<file path="src/rtl/div_subshift.sv">
// ============================================================================
// Module      : div_subshift
// Description : Sequential restoring divider, one quotient bit per cycle,
//               signed or unsigned, with divide-by-zero and overflow results.
// Revision    : 1.0 - initial release
// ============================================================================
`default_nettype none

module div_subshift #(
  parameter int DATA_W = 32
) (
  input  logic              clk,
  input  logic              rst,
  input  logic              en,
  input  logic              sign,
  input  logic [DATA_W-1:0] dividend,
  input  logic [DATA_W-1:0] divisor,
  output logic [DATA_W-1:0] quotient,
  output logic [DATA_W-1:0] remainder,
  output logic              done
);

  localparam int CNT_W = $clog2(DATA_W) + 1;
  localparam logic [CNT_W-1:0] CNT_LAST = CNT_W'(DATA_W - 1);

  localparam logic [1:0] S_IDLE = 2'd0;
  localparam logic [1:0] S_BUSY = 2'd1;
  localparam logic [1:0] S_DONE = 2'd2;

  logic [1:0]        r_state_q, w_state_d;
  logic [CNT_W-1:0]  r_cnt_q,   w_cnt_d;
  logic [DATA_W:0]   r_rem_q,   w_rem_d;
  logic [DATA_W-1:0] r_dvd_q,   w_dvd_d;
  logic [DATA_W-1:0] r_dvs_q,   w_dvs_d;
  logic              r_qneg_q,  w_qneg_d;
  logic              r_rneg_q,  w_rneg_d;
  logic              r_dz_q,    w_dz_d;
  logic [DATA_W-1:0] w_quotient_d;
  logic [DATA_W-1:0] w_remainder_d;
  logic              w_done_d;

  logic [DATA_W:0]   w_rem_sh;
  logic [DATA_W:0]   w_diff;
  logic              w_keep;
  logic [DATA_W:0]   w_rem_step;
  logic [DATA_W-1:0] w_quo_step;
  logic [DATA_W-1:0] w_quo_fix;
  logic [DATA_W-1:0] w_rem_fix;
  logic [DATA_W-1:0] w_a_mag;
  logic [DATA_W-1:0] w_b_mag;

  // The partial remainder is always below the divisor, so its top bit is
  // zero before the shift and can be dropped without loss.
  always_comb begin
    w_rem_sh   = {r_rem_q[DATA_W-1:0], r_dvd_q[DATA_W-1]};
    w_diff     = w_rem_sh - {1'b0, r_dvs_q};
    w_keep     = ~w_diff[DATA_W];
    w_rem_step = w_keep ? w_diff : w_rem_sh;
    w_quo_step = {r_dvd_q[DATA_W-2:0], w_keep};
    w_quo_fix  = r_dz_q ? '1 : (r_qneg_q ? (~w_quo_step + 1'b1) : w_quo_step);
    w_rem_fix  = r_rneg_q ? (~w_rem_step[DATA_W-1:0] + 1'b1) : w_rem_step[DATA_W-1:0];
    w_a_mag    = (sign & dividend[DATA_W-1]) ? (~dividend + 1'b1) : dividend;
    w_b_mag    = (sign & divisor[DATA_W-1])  ? (~divisor + 1'b1)  : divisor;
  end

  always_comb begin
    w_state_d     = r_state_q;
    w_cnt_d       = r_cnt_q;
    w_rem_d       = r_rem_q;
    w_dvd_d       = r_dvd_q;
    w_dvs_d       = r_dvs_q;
    w_qneg_d      = r_qneg_q;
    w_rneg_d      = r_rneg_q;
    w_dz_d        = r_dz_q;
    w_quotient_d  = quotient;
    w_remainder_d = remainder;
    w_done_d      = 1'b0;
    case (r_state_q)
      S_IDLE: begin
        if (en) begin
          w_rem_d   = '0;
          w_dvd_d   = w_a_mag;
          w_dvs_d   = w_b_mag;
          w_qneg_d  = sign & (dividend[DATA_W-1] ^ divisor[DATA_W-1]);
          w_rneg_d  = sign & dividend[DATA_W-1];
          w_dz_d    = (divisor == '0);
          w_cnt_d   = '0;
          w_state_d = S_BUSY;
        end
      end
      S_BUSY: begin
        if (!en) begin
          w_state_d = S_IDLE;
        end else begin
          w_rem_d = w_rem_step;
          w_dvd_d = w_quo_step;
          w_cnt_d = r_cnt_q + 1'b1;
          if (r_cnt_q == CNT_LAST) begin
            w_quotient_d  = w_quo_fix;
            w_remainder_d = w_rem_fix;
            w_done_d      = 1'b1;
            w_state_d     = S_DONE;
          end
        end
      end
      S_DONE: begin
        if (!en) begin
          w_state_d = S_IDLE;
        end
      end
      default: begin
        w_state_d = S_IDLE;
      end
    endcase
  end

  always_ff @(posedge clk) begin
    if (rst) begin
      r_state_q <= S_IDLE;
      r_cnt_q   <= '0;
      r_rem_q   <= '0;
      r_dvd_q   <= '0;
      r_dvs_q   <= '0;
      r_qneg_q  <= 1'b0;
      r_rneg_q  <= 1'b0;
      r_dz_q    <= 1'b0;
      quotient  <= '0;
      remainder <= '0;
      done      <= 1'b0;
    end else begin
      r_state_q <= w_state_d;
      r_cnt_q   <= w_cnt_d;
      r_rem_q   <= w_rem_d;
      r_dvd_q   <= w_dvd_d;
      r_dvs_q   <= w_dvs_d;
      r_qneg_q  <= w_qneg_d;
      r_rneg_q  <= w_rneg_d;
      r_dz_q    <= w_dz_d;
      quotient  <= w_quotient_d;
      remainder <= w_remainder_d;
      done      <= w_done_d;
    end
  end

endmodule

`default_nettype wire

</file>
<file path="config.mk">
export PLATFORM = ihp-sg13g2
export DESIGN_NAME = div_subshift
export DESIGN_NICKNAME = d
export VERILOG_FILES = /design/src/rtl/div_subshift.sv
export SDC_FILE = /design/constraint.sdc
export NUM_CORES = 1
export LEC_CHECK = 0
export BUFFER_PORTS_ARGS = -buffer_cell sg13g2_buf_2
export CORE_ASPECT_RATIO = 0.9
export CORE_MARGIN = 24
export CORE_UTILIZATION = 30
export DETAILED_ROUTE_END_ITERATION = 10
export PLACE_DENSITY = 0.52
export SYNTH_ARGS = -nofsm -noshare
export SYNTH_HDL_FRONTEND = slang
export SYNTH_SLANG_ARGS = --single-unit
</file>
<file path="constraint.sdc">
create_clock -name clk -period 7.6 [get_ports clk]
set_input_delay 1.9 -clock clk [delete_from_list [all_inputs] [get_ports clk]]
set_output_delay 1.9 -clock clk [all_outputs]
set_load 0.01 [all_outputs]
</file>
# == Word-level counts from Yosys, hierarchy flattened ==
# Cells that the tools add are included.
# op_classes
n_bitwise,11
eq_ne,7
mux,21
addsub,6
reduce_logical,8
# op_table
operator,n
32-bit two-way mux,10
"32-bit by 1-bit adder with 32-bit output, second input constant",4
32-bit inverter,4
32-bit one-hot mux with 2 select lines,2
33-bit by 32-bit subtractor with 33-bit output,1
32-bit logical NOT,1
6-bit two-way mux,2
6-bit one-hot mux with 2 select lines,1
3-bit AND reduction,3
2-bit two-way mux,4
"6-bit by 1-bit adder with 6-bit output, second input constant",1
"6-bit by 5-bit == test with 1-bit output, second input constant",1
"2-bit inequality test, second input constant",3
2-bit one-hot mux with 3 select lines,1
1-bit AND,3
"3-bit inequality test, second input constant",1
1-bit inverter,3
3-bit OR reduction,1
"2-bit by 1-bit == test with 1-bit output, second input constant",1
"2-bit == test, second input constant",1
2-bit logical NOT,1
2-bit AND reduction,1
2-bit nonzero test,1
1-bit two-way mux,1
1-bit bitwise XOR,1
# word_totals
word_cells,64
ff_bits,172
output_inout_bits,65
inputBits,68

# == Depth between registers and ports, before layout ==
# Gate-level depths: netlist of the first run.
# logic_depth
ltp_word,6
mapped_depth,24
depth_no_buf,15

# == Worst setup path after synthesis of the first run ==
# OpenSTA, ideal clock, no wires.
# synth_path
path_type,input port to flip-flop
from,in dividend[0]
to,reg r_dvd_q[29]
path_slack_ns,3.374
path_stages,18
path_buffers,3
setup_ns,0.122
t_arrival_ns,4.104
required_time_ns,7.478
path_cell_list,buf_1 nor4_2 nand4_1 nor4_2 nand4_1 nor4_2 and4_1 buf_1 nand3_1 or3_1 buf_1 nor3_1 nand2b_1 o21ai_1 xor2_1 a221oi_1 a21oi_1 nor2_1
# synth_via
elab_chain_len,5
# synth_lines
item,line_no,text
start: declaration,16,"input logic [DATA_W-1:0] dividend,"
32-bit inverter,62,w_a_mag = (sign & dividend[DATA_W-1]) ? (~dividend + 1'b1) : dividend;
32-bit by 1-bit adder with 32-bit output,62,
32-bit two-way mux,62,
32-bit two-way mux,80,if (en) begin
32-bit one-hot mux with 2 select lines,78,case (r_state_q)
end signal: assignment,134,r_dvd_q <= w_dvd_d;
end: declaration,33,"logic [DATA_W-1:0] r_dvd_q, w_dvd_d;"
# No other way between the ends. The select of a mux whose other input is x is not followed.
# A chain may end at the register's enable or synchronous reset.

# == Worst setup path after layout of the first run ==
# layout_path
from,in divisor[0]
to,reg r_dvs_q[30]
# layout_via
elab_chain_len,3
# layout_lines
item,line_no,text
start: declaration,17,"input logic [DATA_W-1:0] divisor,"
32-bit inverter,63,w_b_mag = (sign & divisor[DATA_W-1]) ? (~divisor + 1'b1) : divisor;
32-bit by 1-bit adder with 32-bit output,63,
32-bit two-way mux,63,
end signal: assignment,135,r_dvs_q <= w_dvs_d;
end: declaration,34,"logic [DATA_W-1:0] r_dvs_q, w_dvs_d;"
# No other way between the ends.

==> results.md, run 1 <==
- Die X: between 300 and 400 um
- Unique masters post-synth: 39
- Synth area leader: dfrbpq_1
- Sum of negative setup slack: 0 ns
- TritonCTS Buffers: slightly below 50
- Placed Instances: 1,957
- Final WL: between 50 and 60 mm
- Antenna cells: 0
- Die height: 315.1 um
- Max-fanout violation count: 1
- DR WL Metal3: 26.25 mm
- Cells along the critical path: buf_2 -> nor4_2 -> and4_1 -> nand4_1 -> or4_1 -> nor4_2 -> nand4_1 -> nor4_1 -> nand2b_1 -> or4_1 -> nor4_1 -> nand2b_1 -> nand2_1 -> xnor2_1 -> nor2_1 -> nor3_1
- Layout overhead on the synthesized area: 15.32%
- Failing checks: fanout limit
- WL Metal2: ~28 mm
- Routed Antenna Nets: 0
- Dpl ws: approximately 2.8 ns
- Max Cap Violations: 0
- Period utilization: between 50% and 60%
- Critical Path Start Type: primary input
- DR iter-0 viols: between 500 and 600
- Total Routing Usage GR: a little under 7%
- First-pass GRT wire length: 85.49 mm
- Fin. Hold Viols: 0
- Switch share: a little under a fifth
- Share of the synthesized area in the top cell type: 35.42%
- Clock power share: between 40% and 50%
- CTS H-Tree Depth: 5
- CP Capture Type: flop
- RSZ-0062 raised after global routing: no
- Warnings from Yosys: 1
- Crit path required time: 7.76 ns
- Flop and latch count out of synthesis: 172
- Status: complete, but fails checks
- Max VDD drop: between 1 and 1.5 mV
- Core region area: 0.07849 mm2
- Metal4 routed WL: roughly 1.2 mm
- Critical-path top delay cell: nand4_1
- Worst skew pair latency: roughly 0.30 ns
- Hold-fix buffers, CTS: 0
- Setup Skew: 0.01662 ns
- Sequential fraction of design power: a little under half
- Tightest Hold Check Type: reg -> reg
- Setup bufs post-CTS: 0
- Fraction of layout cells with a size suffix above 1: 10.36%
- Starting Density: between 30% and 40%
- Count leader, synth: nor2_1
- Post-CTS resize count: 0
- Global route total overflow: 0
- I/O pins: ~130
- Vias in the first global route: roughly 13,000
- DP HPWL: between 40 and 50 mm
- Mean Syn Cell Area: ~14 um2
- Post-route setup slack: 3.074 ns
- Fmax: roughly 220 MHz
- Min Clock Period, post-route: between 4 and 5 ns
- Power per Cell Area: a little over 100 mW/mm2
- Clock Path Buffers: 3
- Logic gate share of total power: 8.4%
- Tap Cells: 0
- Largest net degree at the start of global routing: 17
- Layout Cells excl Fill: between 2,000 and 2,500
- Vias: 12,044
- Slew Limit Fails: 0
- CTS root buffer: buf_16
- CTS sink cnt: roughly 170
- CTS tree: done
- Worst EP arrival: approximately 4.7 ns
- Mapped Cells: around 1,700
- Clk pin slew, worst setup/hold paths: 0.02 ns
- Finish-stage setup viols: 0
- Worst-Margin Slew: about 0.51 ns
- Hold Worst Slack: around 0.28 ns
- Critical path's largest stage delay: ~0.38 ns
- Number of port buffers: ~130
- Crit-path max FO: 5
- DR WL/cell: 27.72 um
- Row count: 70
- Top cells by area, synth: dfrbpq_1 35%, xnor2_1 8.6%, nor2_1 6.7%
- LEAKAGE: roughly 3300 nW
- Net switching power: between 500 and 600 uW
- Most used DFF post-synth: dfrbpq_1
- Nets@finish: around 2,100
- Post-synth top cells: 219 x nor2_1, 172 x dfrbpq_1, 152 x a21oi_1
- Sequential fraction of the synthesis area: a little over a third
- Slew Limit Headroom: about four fifths
- DRC viols: 0
- Pint: around 2.3 mW
- Mapped cell area: approximately 0.024 mm2
- Routability congestion estimate: approximately 0.52
- Die ar.: between 0.1 and 0.15 mm2
- Critical path type: in -> reg
- Initial DRT Pass Iterations: 5
- Vias/cell: ~6.0
- Initial antenna violation count: 0
sequential cells by signal, indices dropped and copies added (netlist names):
signal and flops:
remainder 32, r_rem_q 32, r_qneg_q 1, r_dvs_q 32, r_state_q 2, r_rneg_q 1
r_dz_q 1, r_cnt_q 6, r_dvd_q 32, quotient 32, done 1
cell usage in the layout, fill, tap and decap left out, drive strengths merged:
cell type	instances
nand2	138
and3	4
or3	14
a21o	20
nand3b	9
xnor2	141
dfrbpq	172
and4	8
nor3	63
a221oi	48
tiehi	172
nand3	46
and2	23
nor4	31
a22oi	39
nand2b	53
mux2	9
nor2b	35
or4	10
buf	304
xor2	45
nor2	220
or2	15
inv	93
o21ai	126
nand4	25
a21oi	155
cell type report:
| cell class | count | area, um2 |
|---|---|---|
| Clock buffer | 49 | 2223 |
| Clock inverter | 12 | 65.32 |
| Fill cell | 5178 | 51060 |
| Inverter | 81 | 448.2 |
| Multi-Input combinational cell | 1277 | 12930 |
| Sequential cell | 172 | 8426 |
| Tie cell | 172 | 1248 |
| Timing Repair Buffer | 255 | 2090 |
path summary, 6_finish.rpt:
path         slack, ns  cells after the start             to     startpoint
max               3.07                     16    r_dvs_q[30]     divisor[0]
min               0.28                      2  remainder[24]  remainder[24]
max reg2reg       3.21                     17  remainder[28]    r_rem_q[26]
min reg2reg       0.28                      2  remainder[24]  remainder[24]
critical path, delay by kind of cell:
family	cells	cell delay, ns
AND/OR/NAND/NOR	14	2.60
XOR/XNOR	1	0.09
buffers and inverters	1	0.08
stage by stage:
stage | cell area (um2) | util [%] | total power, mW
global route | 27430 | 34.95 | 2.915
finish | 27430 | 34.95 | 2.825
CTS | 27430 | 34.95 | 2.838
detailed placement | 25140 | 32.03 | 1.523
global placement | 25140 | 32.03 | 1.521
floorplan | 25030 | - | 1.469
kinds of logic after synthesis:
| logic type | count (synthesis) | share of synthesized area [%] |
|---|---|---|
| flip-flops | 172 | 35.42 |
| other | 1 | 0.03051 |
| buffers and inverters | 295 | 10.19 |
| AO/OA/AOI/OAI | 388 | 16.57 |
| XOR/XNOR | 186 | 11.35 |
| AND/OR/NAND/NOR | 694 | 25.75 |
| multiplexers | 9 | 0.6865 |
metal layers:
layer   track usage (%)  up-vias  part of all wire, %
Metal5                0        -                    0
Metal4           0.1605        0                  2.2
Metal3            11.71      197                   47
Metal2            15.60     5502                   51
Metal1                -     6345                    -
power by group through the flow:
stage	logic, mW	registers, mW	clock network [mW]
finish	0.237	1.28	1.31
global route	0.266	1.28	1.37
CTS	0.236	1.28	1.32
detailed placement	0.234	1.29	0
global placement	0.233	1.29	0
floorplan	0.198	1.27	0
Note: power is estimated with default switching activity, not from simulation.
==> run 2: changes to the inputs <==
--- a/config.mk
+++ b/config.mk
@@ -5,6 +5,7 @@
 export SDC_FILE = /design/constraint.sdc
 export NUM_CORES = 1
 export LEC_CHECK = 0
+export ABC_AREA = 1
 export BUFFER_PORTS_ARGS = -buffer_cell sg13g2_buf_2
 export CORE_ASPECT_RATIO = 0.9
 export CORE_MARGIN = 24
==> constraint.sdc (replaced) <==
create_clock -name clk -period 4.5 [get_ports clk]
set_input_delay 1.125 -clock clk [delete_from_list [all_inputs] [get_ports clk]]
set_output_delay 1.125 -clock clk [all_outputs]
set_load 0.01 [all_outputs]
==> run 2 against run 1 <==
- highest routed layer is now Metal5
- the flow still finishes with violations (fanout limit)
- non-clock buffer count rose by 56
- synthesized cell count fell by 12%
- global-route usage barely moved
- worst setup slack got worse by 2.9 ns
- flip-flop and latch count did not move
- register-to-register slack got worse by 3.0 ns
- count of clock-buffer cells in the layout did not move
- sequential share of layout area rose by 2.7 points
- sequential power rose by 68%
- combinational power rose by 55%
- power rose by 46%
==> results.md, run 2 <==
- Status: complete, but fails checks
- Failing checks: fanout limit
- Most frequent cells in the layout: 234 x nand2_1, 183 x a21oi_1, 173 x nor2_1, 172 x tiehi
- Core region area: 0.06642 mm2 (-15%)
- Vias in the first global route: 11,249 (-11%)
- DRC viols: 0 (unchanged)
- CP Capture Type: flop
- Setup Skew: 0.008916 ns (-0.007701 ns)
- Starting Density: 30.68% (+0.38 points)
- Worst path most repeated cell: nand2_2
- Hold-fix buffers, CTS: 0 (unchanged)
- I/O pins: 133 (unchanged)
- CTS tree: done
- Sum of negative setup slack: 0 ns (unchanged)
- Routability congestion estimate: 0.4957 (-4.0%)
- Top cells by area, synth: dfrbpq_1 41%, nand2_1 8.8%, a21oi_1 8.5%
- Mean Syn Cell Area: 13.26 um2 (-2.7%)
- Max Cap Violations: 0 (unchanged)
- Simple-gate area share of the yosys netlist: 22.96% (-2.8 points)
- Vias: 10,855 (-9.9%)
- Cell area after layout: 0.02526 mm2 (-7.9%)
- Vias/cell: 5.441 (-8.8%)
- Critical Path Start Type: flop
- Row count: 64 (-8.6%)
- Initial DRT Pass Iterations: 4 (-1)
- LEAKAGE: 2651 nW (-20%)
- Total Routing Usage GR: 6.800% (+0.024 points)
- Global route total overflow: 0 (unchanged)
- Slew Limit Headroom: 82.14% (+2.5 points)
- Finish-stage setup viols: 0 (unchanged)
- Post-synth top cells: 246 x nand2_1, 190 x a21oi_1, 176 x nor2_1
- CTS H-Tree Depth: 5 (unchanged)
- Mapped Cells: 1,537 (-12%)
- Filler cell count: 4,450 (-14%)
- Die height: 295.3 um (-6.3%)
- Crit-path max FO: 5 (unchanged)
- Largest net degree at the start of global routing: 17 (unchanged)
- Metal3 usage: 12.34% (+0.63 points)
- Count leader, synth: nand2_1
- RSZ-0062 raised after global routing: yes
- Fmax: around 230 MHz
- Most common cell after layout, fill and taps aside: nand2_1
- Die X: 322.7 um (-6.4%)
- Post-synthesis compound-gate area fraction: 19.84% (+3.3 points)
- Warnings from Yosys: 1 (unchanged)
- Max VDD drop: 8.045 mV (+450%)
- Die ar.: 0.09530 mm2 (-12%)
- First-pass GRT wire length: 76.00 mm (-11%)
- Worst EP arrival: 4.56 ns (-0.13 ns)
- DR iter-0 viols: 416 (-20%)
- Tot Pwr: 4.121 mW (+46%)
- Critical-path top delay cell: dfrbpq_2
- Flop and latch count out of synthesis: 172 (unchanged)
- Placed Area: 0.02320 mm2 (-7.7%)
- Fraction of layout cells with a size suffix above 1: 13.18% (+2.8 points)
- Share of the synthesized area in the top cell type: 41.35% (+5.9 points)
- Sequential fraction of the synthesis area: 41.35% (+5.9 points)
- Initial antenna violation count: 0 (unchanged)
- Tightest Hold Check Type: reg -> reg
- Top Usage Layer GRT: Metal2
- Layout overhead on the synthesized area: 23.96%
- Metal4 GRT Util: 0% (-0.16 points)
- DR WL/cell: 25.24 um (-8.9%)
- Final WL: 50.36 mm (-10%)
- Nets@finish: 2,053 (-1.1%)
- Synth area leader: dfrbpq_1
- Grt Metal2 use: 15.04% (-0.55 points)
- Routed Antenna Nets: 0 (unchanged)
- CTS sink cnt: 172 (unchanged)
- Hold Worst Slack: 0.3041 ns (+0.02543 ns)
- CTS root buffer: buf_8
- Number of port buffers: 132 (unchanged)
- Mapped cell area: 0.02038 mm2 (-14%)
- Fin. Hold Viols: 0 (unchanged)
- Critical path's largest stage delay: 0.20 ns (-0.18 ns)
- Post-synthesis mux area share: 0% (-0.69 points)
- Slew Limit Fails: 0 (unchanged)
- XOR/XNOR share of the synthesized area: 8.547% (-2.8 points)
- Power per Cell Area: 163.1 mW/mm2 (+58%)
- Min Clock Period, post-route: 4.308 ns
- Most used DFF post-synth: dfrbpq_1
- DP HPWL: 40.59 mm (-11%)
- Unique masters post-synth: 32 (-18%)
- Worst skew pair latency: 0.38 ns (+0.08 ns)
- Worst-Margin Slew: 0.4478 ns (-0.06184 ns)
- Clk pin slew, worst setup/hold paths: 0.03 ns (about the same)
- Tap Cells: 0 (unchanged)
- Clock Path Buffers: 3 (unchanged)
- Period utilization: a little over nine tenths
- Antenna cells: 0 (unchanged)
- Crit path required time: 4.76 ns (-3.00 ns)
- Largest family of logic cells by synthesized area: simple AND/OR/NAND/NOR gates
- Critical path type: reg -> reg
- Max-fanout violation count: 1 (unchanged)
- TritonCTS Buffers: 49 (unchanged)
==> run 2: critical path: cells and delay by family (launching register included) <==
family                    cells  cell delay (ns)
and+or+nand+nor              40             2.73
buffers and inverters         7             0.69
xor gates and xnor gates      1             0.19
DFF                           1             0.20
AOI/OAI and AO/OA             3             0.35
==> run 2: power breakdown <==
| part | internal (mW) | switching, mW |
|---|---|---|
| Sequential | 2.12 | 0.0284 |
| Clock | 1.06 | 0.537 |
| Combinational | 0.138 | 0.229 |
| Total | 3.32 | 0.795 |
==> run 2: layer usage <==
layer,vias to the layer above,wire length [um]
Metal5,-,1
Metal4,2,757
Metal3,118,24290
Metal2,4816,25320
Metal1,5919,-
==> run 2: metrics by stage <==
stage	worst slack, ns	utilization, %	std cells
final	0.1918	38.04	1995
after global routing	-0.1588	38.04	1995
after CTS	0.07172	37.29	1954
after detailed placement	0.02724	34.93	1893
after global placement	0.04653	34.93	1893
after floorplan	0.7151	-	1708
==> run 2: kinds of logic after synthesis <==
kind of cell           count (synthesis)
AO/OA/AOI/OAI                        424
XOR/XNOR                             120
buffers and inverters                237
flip-flops                           172
other                                  1
AND/OR/NAND/NOR                      583
==> run 2: timing repair <==
item | 4_1_cts | 5_1_grt
gates resized for setup | 0 | 40
setup endpoints to repair | 0 | 29
setup buffers | 0 | 42
==> run 2: worst paths after layout <==
kind / startpoint / end / slack [ns] / cells after the start
setup / recovery: r_dvs_q[0] / remainder[24] / 0.19 / 51
hold / removal: r_rem_q[18] / r_rem_q[18] / 0.30 / 2
setup reg to reg: r_dvs_q[0] / remainder[24] / 0.19 / 51
hold reg to reg: r_rem_q[18] / r_rem_q[18] / 0.30 / 2
==> run 2: cell type report <==
cell class | count | area [um2] | share of cell area [%]
multi-input cells | 1127 | 10590 | 41.93
flip-flops and latches | 172 | 8433 | 33.38
repair buffers | 311 | 2571 | 10.18
clock buffers | 49 | 1504 | 5.954
tie cells | 172 | 1248 | 4.941
inverters | 152 | 847.3 | 3.354
clock inverters | 12 | 65.32 | 0.2585
